[src/rtl/mem_dma_pkg.sv]
// Shared types and constants for the memory-to-memory word copy engine.
package mem_dma_pkg;

   typedef enum logic [1:0] {
      IDLE   = 2'd0,
      READ   = 2'd1,
      WRITE  = 2'd2,
      FINISH = 2'd3
   } state_e;

   localparam int unsigned WORD_BYTES = 2;
   localparam int unsigned CNT_W      = 16;
   localparam logic [1:0]  BE_FULL    = 2'b11;
   localparam logic [1:0]  BE_NONE    = 2'b00;

endpackage

[src/rtl/mem_dma_watchdog.sv]
// Response watchdog: counts cycles of an outstanding request and flags expiry
// after LIMIT cycles. Only instantiated when MEM_DMA_TIMEOUT_EN is defined.
module mem_dma_watchdog #(
   parameter int unsigned LIMIT = 1024
) (
   input  logic clk,
   input  logic rst,
   input  logic clear_i,
   input  logic run_i,
   output logic expired_o
);

   localparam int unsigned CNT_W = $clog2(LIMIT + 1);

   logic [CNT_W-1:0] cnt_q, cnt_d;
   logic             expired_q, expired_d;

   // Saturating count; the flag rises in the LIMIT-th outstanding cycle.
   always_comb begin
      cnt_d     = cnt_q;
      expired_d = 1'b0;
      if (clear_i) begin
         cnt_d = '0;
      end else if (run_i) begin
         if (cnt_q != CNT_W'(LIMIT - 1)) begin
            cnt_d = cnt_q + CNT_W'(1);
         end
         expired_d = (cnt_d == CNT_W'(LIMIT - 1));
      end
   end

   always_ff @(posedge clk or posedge rst) begin
      if (rst) begin
         cnt_q     <= '0;
         expired_q <= 1'b0;
      end else begin
         cnt_q     <= cnt_d;
         expired_q <= expired_d;
      end
   end

   assign expired_o = expired_q;

endmodule

[src/rtl/mem_dma_copy.sv]
// Word-by-word block copy engine driving the 16-bit memory responder port.
// Optional response watchdog enabled by defining MEM_DMA_TIMEOUT_EN.
module mem_dma_copy
   import mem_dma_pkg::*;
#(
   parameter int unsigned ADDR_W         = 16,
   parameter int unsigned DATA_W         = 16,
   parameter int unsigned TIMEOUT_CYCLES = 1024
) (
   input  logic              clk,
   input  logic              rst,
   input  logic              start,
   input  logic [ADDR_W-1:0] src_addr,
   input  logic [ADDR_W-1:0] dst_addr,
   input  logic [CNT_W-1:0]  word_count,
   output logic              busy,
   output logic              done,
   output logic              error,
   output logic              mem_read,
   output logic              mem_write,
   output logic [1:0]        mem_byte_enable,
   output logic [ADDR_W-1:0] mem_address,
   output logic [DATA_W-1:0] mem_wdata,
   input  logic              mem_resp,
   input  logic [DATA_W-1:0] mem_rdata
);

   state_e            state_q, state_d;
   logic [ADDR_W-1:0] src_q, src_d;
   logic [ADDR_W-1:0] dst_q, dst_d;
   logic [CNT_W-1:0]  remaining_q, remaining_d;
   logic              busy_q, busy_d;
   logic              done_q, done_d;
   logic              error_q, error_d;
   logic              aborted_q, aborted_d;
   logic              rd_q, rd_d;
   logic              wr_q, wr_d;
   logic [1:0]        be_q, be_d;
   logic [ADDR_W-1:0] addr_q, addr_d;
   logic [DATA_W-1:0] wdata_q, wdata_d;
   logic              expired;
   logic              unused_addr_lsb;

   // Byte addresses are word-aligned on capture, so bit 0 never matters.
   assign unused_addr_lsb = src_addr[0] ^ dst_addr[0];

`ifdef MEM_DMA_TIMEOUT_EN
   logic wd_clear, wd_run;

   assign wd_clear = (state_d != state_q) && ((state_d == READ) || (state_d == WRITE));
   assign wd_run   = ((state_q == READ) || (state_q == WRITE)) && !mem_resp;

   mem_dma_watchdog #(
      .LIMIT     (TIMEOUT_CYCLES)
   ) u_watchdog (
      .clk       (clk),
      .rst       (rst),
      .clear_i   (wd_clear),
      .run_i     (wd_run),
      .expired_o (expired)
   );
`else
   localparam int unsigned unused_timeout_cycles = TIMEOUT_CYCLES;
   assign expired = 1'b0;
`endif

   // Next-state and registered-output logic; mem_wdata doubles as the word buffer.
   always_comb begin
      state_d     = state_q;
      src_d       = src_q;
      dst_d       = dst_q;
      remaining_d = remaining_q;
      busy_d      = busy_q;
      done_d      = 1'b0;
      error_d     = 1'b0;
      aborted_d   = aborted_q;
      rd_d        = rd_q;
      wr_d        = wr_q;
      be_d        = be_q;
      addr_d      = addr_q;
      wdata_d     = wdata_q;

      case (state_q)
         IDLE: begin
            if (start) begin
               src_d       = {src_addr[ADDR_W-1:1], 1'b0};
               dst_d       = {dst_addr[ADDR_W-1:1], 1'b0};
               remaining_d = word_count;
               busy_d      = 1'b1;
               aborted_d   = 1'b0;
               if (word_count == '0) begin
                  state_d = FINISH;
               end else begin
                  state_d = READ;
                  rd_d    = 1'b1;
                  addr_d  = {src_addr[ADDR_W-1:1], 1'b0};
               end
            end
         end

         READ: begin
            if (mem_resp) begin
               rd_d    = 1'b0;
               wr_d    = 1'b1;
               be_d    = BE_FULL;
               addr_d  = dst_q;
               wdata_d = mem_rdata;
               state_d = WRITE;
            end else if (expired) begin
               rd_d      = 1'b0;
               aborted_d = 1'b1;
               state_d   = FINISH;
            end
         end

         WRITE: begin
            if (mem_resp) begin
               wr_d        = 1'b0;
               be_d        = BE_NONE;
               src_d       = src_q + ADDR_W'(WORD_BYTES);
               dst_d       = dst_q + ADDR_W'(WORD_BYTES);
               remaining_d = remaining_q - CNT_W'(1);
               if (remaining_q == CNT_W'(1)) begin
                  state_d = FINISH;
               end else begin
                  state_d = READ;
                  rd_d    = 1'b1;
                  addr_d  = src_q + ADDR_W'(WORD_BYTES);
               end
            end else if (expired) begin
               wr_d      = 1'b0;
               be_d      = BE_NONE;
               aborted_d = 1'b1;
               state_d   = FINISH;
            end
         end

         FINISH: begin
            done_d  = 1'b1;
            error_d = aborted_q;
            busy_d  = 1'b0;
            state_d = IDLE;
         end

         default: state_d = IDLE;
      endcase
   end

   always_ff @(posedge clk or posedge rst) begin
      if (rst) begin
         state_q     <= IDLE;
         src_q       <= '0;
         dst_q       <= '0;
         remaining_q <= '0;
         busy_q      <= 1'b0;
         done_q      <= 1'b0;
         error_q     <= 1'b0;
         aborted_q   <= 1'b0;
         rd_q        <= 1'b0;
         wr_q        <= 1'b0;
         be_q        <= BE_NONE;
         addr_q      <= '0;
         wdata_q     <= '0;
      end else begin
         state_q     <= state_d;
         src_q       <= src_d;
         dst_q       <= dst_d;
         remaining_q <= remaining_d;
         busy_q      <= busy_d;
         done_q      <= done_d;
         error_q     <= error_d;
         aborted_q   <= aborted_d;
         rd_q        <= rd_d;
         wr_q        <= wr_d;
         be_q        <= be_d;
         addr_q      <= addr_d;
         wdata_q     <= wdata_d;
      end
   end

   assign busy            = busy_q;
   assign done            = done_q;
   assign error           = error_q;
   assign mem_read        = rd_q;
   assign mem_write       = wr_q;
   assign mem_byte_enable = be_q;
   assign mem_address     = addr_q;
   assign mem_wdata       = wdata_q;

endmodule

[config.mk]
export PLATFORM = asap7
export DESIGN_NAME = mem_dma_copy
export DESIGN_NICKNAME = d
export VERILOG_FILES = /design/src/rtl/mem_dma_pkg.sv /design/src/rtl/mem_dma_watchdog.sv /design/src/rtl/mem_dma_copy.sv
export SDC_FILE = /design/constraint.sdc
export NUM_CORES = 1
export LEC_CHECK = 0
export BUFFER_PORTS_ARGS = -buffer_cell BUFx2_ASAP7_75t_R
export CORE_ASPECT_RATIO = 1.4
export CORE_UTILIZATION = 55
export CORNER = WC
export DETAILED_ROUTE_END_ITERATION = 10
export GPL_ROUTABILITY_DRIVEN = 0
export PLACE_DENSITY = 0.79
export SKIP_CTS_REPAIR_TIMING = 1
export SLEW_MARGIN = 20
export SYNTH_ARGS = -nofsm -noshare
export SYNTH_HDL_FRONTEND = slang
export SYNTH_HIERARCHICAL = 1
export SYNTH_MINIMUM_KEEP_SIZE = 0
export SYNTH_SLANG_ARGS = --single-unit
export TNS_END_PERCENT = 50
[constraint.sdc]
# times in ps, capacitances in fF
create_clock -name clk -period 1350 [get_ports clk]
set_input_delay 135 -clock clk [delete_from_list [all_inputs] [get_ports clk]]
set_output_delay 135 -clock clk [all_outputs]
set_load 10 [all_outputs]
==> summary.md, run 1 <==
| Metric | Value |
|---|---|
| Outcome | `finished, final reports clean` |
| CP Buf/Inv Count | `3` |
| Avg WL per Cell | `~2 um` |
| Largest net degree at the start of global routing | `56` |
| Minimum clock period | `around 720 ps` |
| Nets@finish | `roughly 830` |
| Hold Fails Final Rpt | `0` |
| Num CTS Buffers | `9` |
| Fillcell total | `approximately 800` |
| Synthesized instance count | `approximately 600` |
| WP data arrival | `780 ps` |
| Maximum vdd drop | `1930 uV` |
| Worst clock skew | `roughly 6.7 ps` |
| Final Total Pwr | `413 uW` |
| WL M2 | `around 540 um` |
| Final setup vio count | `0` |
| Die W | `12.2 um` |
| Seq. cell area | `approximately 32 um^2` |
| Worst slew pin tran | `between 200 and 250 ps` |
| Initial Util | `0.563` |
| Ys async rst share | `1.00` |
| Routed via count | `between 6000 and 7000` |
| CTS max path bufs | `2` |
| Cell Chain, Critical Path | `BUFx3 > INVx1 > AND2x2 > AOI22x1 > BUFx2 > OR2x2 > OA21x2` |
| Worst path slowest cell | `INVx1` |
| Hold WC Path Type | `in2reg` |
| CTS Sinks | `84` |
| Final core occ | `0.655` |
| Clock slew at reported path FFs | `roughly 38 ps` |
| Slew headroom | `0.268` |
| Synth unique cells | `35` |
| Yosys reg bits | `84` |
| Top_reg_cell synth | `DFFASRHQNx1` |
| Port bufs | `about 100` |
| Area Overhead vs Synth | `16.4%` |
| Max-cap violation count | `0` |
| Drt pass-1 iters | `6` |
| CP max stage delay | `approximately 130 ps` |
| M4 Routed Length | `about 190 um` |
| Core Area | `between 100 and 150 um^2` |
| Root buffer cell | `BUFx4` |
| Crit start category | `flip-flop` |
| Synth Area per Inst | `approximately 0.13 um^2` |
| Top Ports | `around 110` |
| Cell area after synthesis | `between 80 and 90 um^2` |
| Fmax | `1.40 GHz` |
| Reg-to-reg slack, setup | `around 630 ps` |
| Worst path top cell family by delay | `buffers and inverters` |
| Crit-path max FO | `47` |
| Top sig layer | `M5` |
| Sequential area share after synthesis | `0.395` |
| Final Max Slew Viols | `0` |
| Crit Path Class | `reg2reg` |
| Worst setup EP type | `flip-flop` |
| Yosys warns | `32` |
| Post-DP HPWL | `roughly 1300 um` |
| CTS tree | `done` |
| Ant diodes | `0` |
| First-pass GRT wire length | `roughly 2900 um` |
| Cell Rows | `between 50 and 60` |
| Worst skew pair latency | `between 90 and 100 ps` |
| Total grt overflow | `0` |
| Multi-input gate area | `41.3 um^2` |
| Initial DRC Count | `208` |
| Routed wire length | `~1800 um` |
| Total die area | `between 150 and 200 um^2` |
| H-tree levels | `3` |
| RSZ-0062 raised after global routing | `no` |
| M3 WL | `between 900 and 1000 um` |
| WHS | `~67 ps` |
| Leakage | `between 800 and 900 nW` |
| Required @ worst endpoint | `around 1400 ps` |
| Setup TNS | `0 ps` |
| Vias in the first global route | `about 6000` |
| Post-route ant nets | `0` |
| Share of layout cells above drive strength 1 | `0.339` |
| Crit share post-route | `0.530` |
| Power Dens Cells | `between 4000 and 5000 nW/um^2` |
| Die height | `roughly 16 um` |
| GRT Total Usage | `0.109` |
| Drc violations | `0` |
| Via density | `roughly 7.3` |
## state kept, by name (all words and copies together), names as in the netlist
register / cells
busy: 1
src_q: 15
mem_read: 1
remaining_q: 16
mem_byte_enable: 1
state_q: 2
mem_address: 16
done: 1
mem_wdata: 16
dst_q: 15
## power breakdown
part           internal (mW)  switching (mW)
Combinational          0.103           0.143
Clock                 0.0147          0.0195
Sequential             0.101          0.0318
## cells in the mapped netlist (all sizes together), types with 4 or more instances
| cell | n | share of area |
|---|---|---|
| XNOR2 | 5 | 0.0099 |
| AND4 | 6 | 0.0076 |
| OAI22 | 17 | 0.031 |
| AO22 | 9 | 0.015 |
| AO32 | 11 | 0.016 |
| NOR2 | 17 | 0.018 |
| OR2 | 22 | 0.024 |
| OR5 | 6 | 0.0087 |
| OR3 | 20 | 0.022 |
| INV | 70 | 0.038 |
| DFFASRHQN | 84 | 0.39 |
| AOI21 | 23 | 0.033 |
| OAI21 | 24 | 0.035 |
| AND2 | 16 | 0.017 |
| NOR3 | 4 | 0.0080 |
| OA21 | 63 | 0.080 |
| AO21 | 63 | 0.068 |
| OR4 | 13 | 0.016 |
| OA211 | 8 | 0.012 |
| AND5 | 5 | 0.0072 |
| AND3 | 24 | 0.026 |
| BUF | 57 | 0.055 |
| AOI22 | 11 | 0.020 |
| NAND2 | 14 | 0.015 |
## worst paths after layout
kind / endpoint / startpoint / depth (start not counted)
min in group asynchronous: mem_wdata[9] / rst / 2
max: mem_address[8] / state_q[0] / 7
max in group asynchronous: src_q[5] / rst / 3
min: dst_q[2] / dst_addr[2] / 3
min reg2reg: mem_address[1] / mem_address[1] / 1
max reg2reg: mem_address[8] / state_q[0] / 7
## worst register-to-register path, delay by kind of cell, from the launching register on
| family | cells | stage delay (ps) |
|---|---|---|
| compound gates | 2 | 71 |
| simple gates | 2 | 161 |
| flops | 1 | 104 |
| buf+inv | 3 | 350 |
## metrics by stage
step | worst slack [ps] | area, um^2 | std cells
6_report | 634 | 93.9 | 871
5_1_grt | 605 | 93.9 | 871
4_1_cts | 619 | 93.2 | 866
3_5_place_dp | 626 | 91.5 | 851
3_3_place_gp | 628 | 91.2 | 848
2_1_floorplan | 826 | 84.3 | 688
## logic make-up (layout without fill, tap and decap cells)
logic type	Yosys count	after routing	share of synthesized area
xor gates and xnor gates	8	8	0.0159
other	2	85	0.00108
AOI/OAI and AO/OA	237	237	0.325
and+or+nand+nor	147	147	0.170
DFF	84	84	0.395
buffers and inverters	127	206	0.0929
## routing by layer
layer	track usage	vias up
M1	-	2355
M2	0.226	3493
M3	0.238	464
M4	0.0272	74
M5	0.0384	0
M6	0	0
M7	0	-
## area by class of cell
| type | count | share of cell area |
|---|---|---|
| Clock buffer | 12 | 0.0143 |
| Inverter | 70 | 0.0331 |
| Multi-Input combinational cell | 392 | 0.440 |
| Tie cell | 85 | 0.0396 |
| Sequential cell | 84 | 0.339 |
| Tap cell | 104 | 0.0323 |
| Clock inverter | 3 | 0.00280 |
| Timing Repair Buffer | 121 | 0.0992 |
## cell usage in the layout (no fill, tap or decap), types with 2 or more instances in the layout
master,count
NOR2x1,17
BUFx3,3
NAND2x1,14
AND5x1,5
INVx4,4
AO32x1,11
XNOR2x2,5
OAI21x1,24
BUFx2,112
BUFx6f,2
OR4x1,13
TIEHIx1,84
OR2x2,22
AO222x2,2
XOR2x2,3
AO22x1,9
AND3x1,24
OA22x2,3
BUFx8,2
OR5x1,6
OR3x1,20
OA21x2,63
AOI22x1,11
AND2x2,16
DFFASRHQNx1,84
NOR3x1,4
BUFx4f,4
OA211x2,8
INVx1,69
AOI21x1,23
AO21x1,63
BUFx4,9
OAI22x1,17
AND4x1,6
Power figures use the tool's default switching activity.
==> inputs of run 2 (changes only) <==
clock period = 735 ps   (was 1350 ps; I/O delays follow)
==> run 2 against run 1 <==
Global-route usage down 0.16 points. Combinational power up 80%. Clock skew up 0.25 ps. Sequential cell count unchanged. Final cell count down 0.23%. Fmax up 24%. First-iteration DRC count down 29%. Total power up 84%. Via count down 1.3%. Worst setup slack worse by 480 ps. Die area unchanged. Largest power group unchanged. Clock power up 110%.
==> summary.md, run 2 (synthesized netlist as in run 1, its figures left out) <==
| Metric | Value |
|---|---|
| WHS | `between 4 and 5 ps` |
| Initial Util | `0.563` |
| Hold Fails Final Rpt | `0` |
| Routed wire length | `1760 um` |
| Required @ worst endpoint | `798 ps` |
| Die W | `12.2 um` |
| GRT Total Usage | `0.107` |
| Post-DP HPWL | `roughly 1300 um` |
| WP data arrival | `around 640 ps` |
| M3 WL | `between 900 and 1000 um` |
| Outcome | `finished, final reports clean` |
| Fmax | `around 1.7 GHz` |
| Pre-CTS setup slack | `171 ps` |
| Final Max Slew Viols | `0` |
| Worst path top cell family by delay | `buffers and inverters` |
| Num CTS Buffers | `9` |
| Crit start category | `flip-flop` |
| H-tree levels | `3` |
| Area of placed instances | `a little over 90 um^2` |
| Most common cell on crit path | `BUFx2` |
| Crit Path Class | `reg2reg` |
| Power Dens Cells | `8120 nW/um^2` |
| Top sig layer | `M5` |
| Top Ports | `107` |
| Total grt overflow | `0` |
| Ant diodes | `0` |
| Root buffer cell | `BUFx4` |
| Final setup margin | `156 ps` |
| Crit share post-route | `0.788` |
| Worst skew pair latency | `approximately 95 ps` |
| Post-route ant nets | `0` |
| CTS max path bufs | `2` |
| Commonest non-fill, non-tap cell in the layout | `BUFx2` |
| Largest net degree at the start of global routing | `71` |
| Maximum vdd drop | `4080 uV` |
| Vias in the first global route | `a little under 6000` |
| Drc violations | `0` |
| Worst path slowest cell | `DFFASRHQNx1` |
| Port bufs | `between 100 and 150` |
| Via density | `just over 7` |
| First-pass GRT wire length | `about 2800 um` |
| M4 Routed Length | `around 170 um` |
| Crit-path max FO | `15` |
| Slew headroom | `0.307` |
| Final setup vio count | `0` |
| Setup TNS | `0 ps` |
| Core Area | `between 100 and 150 um^2` |
| CP max stage delay | `between 100 and 150 ps` |
| Area Overhead vs Synth | `16.3%` |
| Post-route cell area | `93.9 um^2` |
| Drt pass-1 iters | `4` |
| Worst clock skew | `6.91 ps` |
| Worst setup EP type | `flip-flop` |
| Die height | `between 15 and 20 um` |
| Cell Chain, Critical Path | `INVx1 > BUFx2 > AND4x1 > AO32x1 > BUFx2 > NOR2x1 > OAI21x1` |
| Minimum clock period | `roughly 580 ps` |
| Share of layout cells above drive strength 1 | `0.337` |
| Avg WL per Cell | `a little over 2 um` |
| Clock slew at reported path FFs | `roughly 39 ps` |
| Total die area | `200 um^2` |
| Nets@finish | `just over 800` |
| CP Buf/Inv Count | `3` |
| CTS Sinks | `84` |
| RSZ-0062 raised after global routing | `no` |
| Cell Rows | `52` |
| Max-cap violation count | `0` |
| Routed via count | `about 6300` |
| Commonest cells after routing, fill and taps aside | `BUFx2, DFFASRHQNx1, TIEHIx1, INVx1` |
| Leakage | `between 800 and 900 nW` |
| Worst slew pin tran | `about 220 ps` |
| Initial DRC Count | `around 150` |
| CTS tree | `done` |
| WL M2 | `577 um` |
| Hold WC Path Type | `in2reg` |
## run 2: worst paths after layout
check	start	end	slack [ps]	cells past startpoint
min in group asynchronous	rst	mem_wdata[9]	22	2
max in group asynchronous	rst	mem_address[6]	506	3
min reg2reg	mem_address[1]	mem_address[1]	83	1
max reg2reg	state_q[1]	mem_address[1]	156	7
max	state_q[1]	mem_address[1]	156	7
min	dst_addr[2]	dst_q[2]	5	3
## run 2: tightest hold or removal path: cells and delay by family
family          cells  cell delay [ps]
compound gates      2               29
buf+inv             1               24
## run 2: area by class of cell
cell class | count | area [um^2]
clock buffer | 12 | 1.53
clock inverter | 4 | 0.335
fill | 803 | 49.4
inverter | 70 | 3.11
multi-input combinational | 392 | 41.3
sequential | 84 | 31.8
tap | 104 | 3.03
tie | 85 | 3.72
timing repair buffer | 118 | 9.03
## run 2: metal layers
layer | global-route usage | vias to the layer above
M1 | - | 2350
M2 | 0.223 | 3473
M5 | 0.0328 | 0
M7 | 0 | -
M4 | 0.0252 | 75
M6 | 0 | 0
M3 | 0.239 | 406
## run 2: report_power, final
part           leakage, nW  switching, mW  internal (mW)
clock                 32.9         0.0377         0.0328
sequential             209         0.0610          0.186
combinational          611          0.257          0.186
## run 2: through the flow
step                cells   util  power, mW
detailed placement    853  0.642      0.693
finish                869  0.655      0.762
global route          869  0.655      0.788
CTS                   869  0.655      0.762
floorplan             688      -      0.636
global placement      851  0.639      0.682
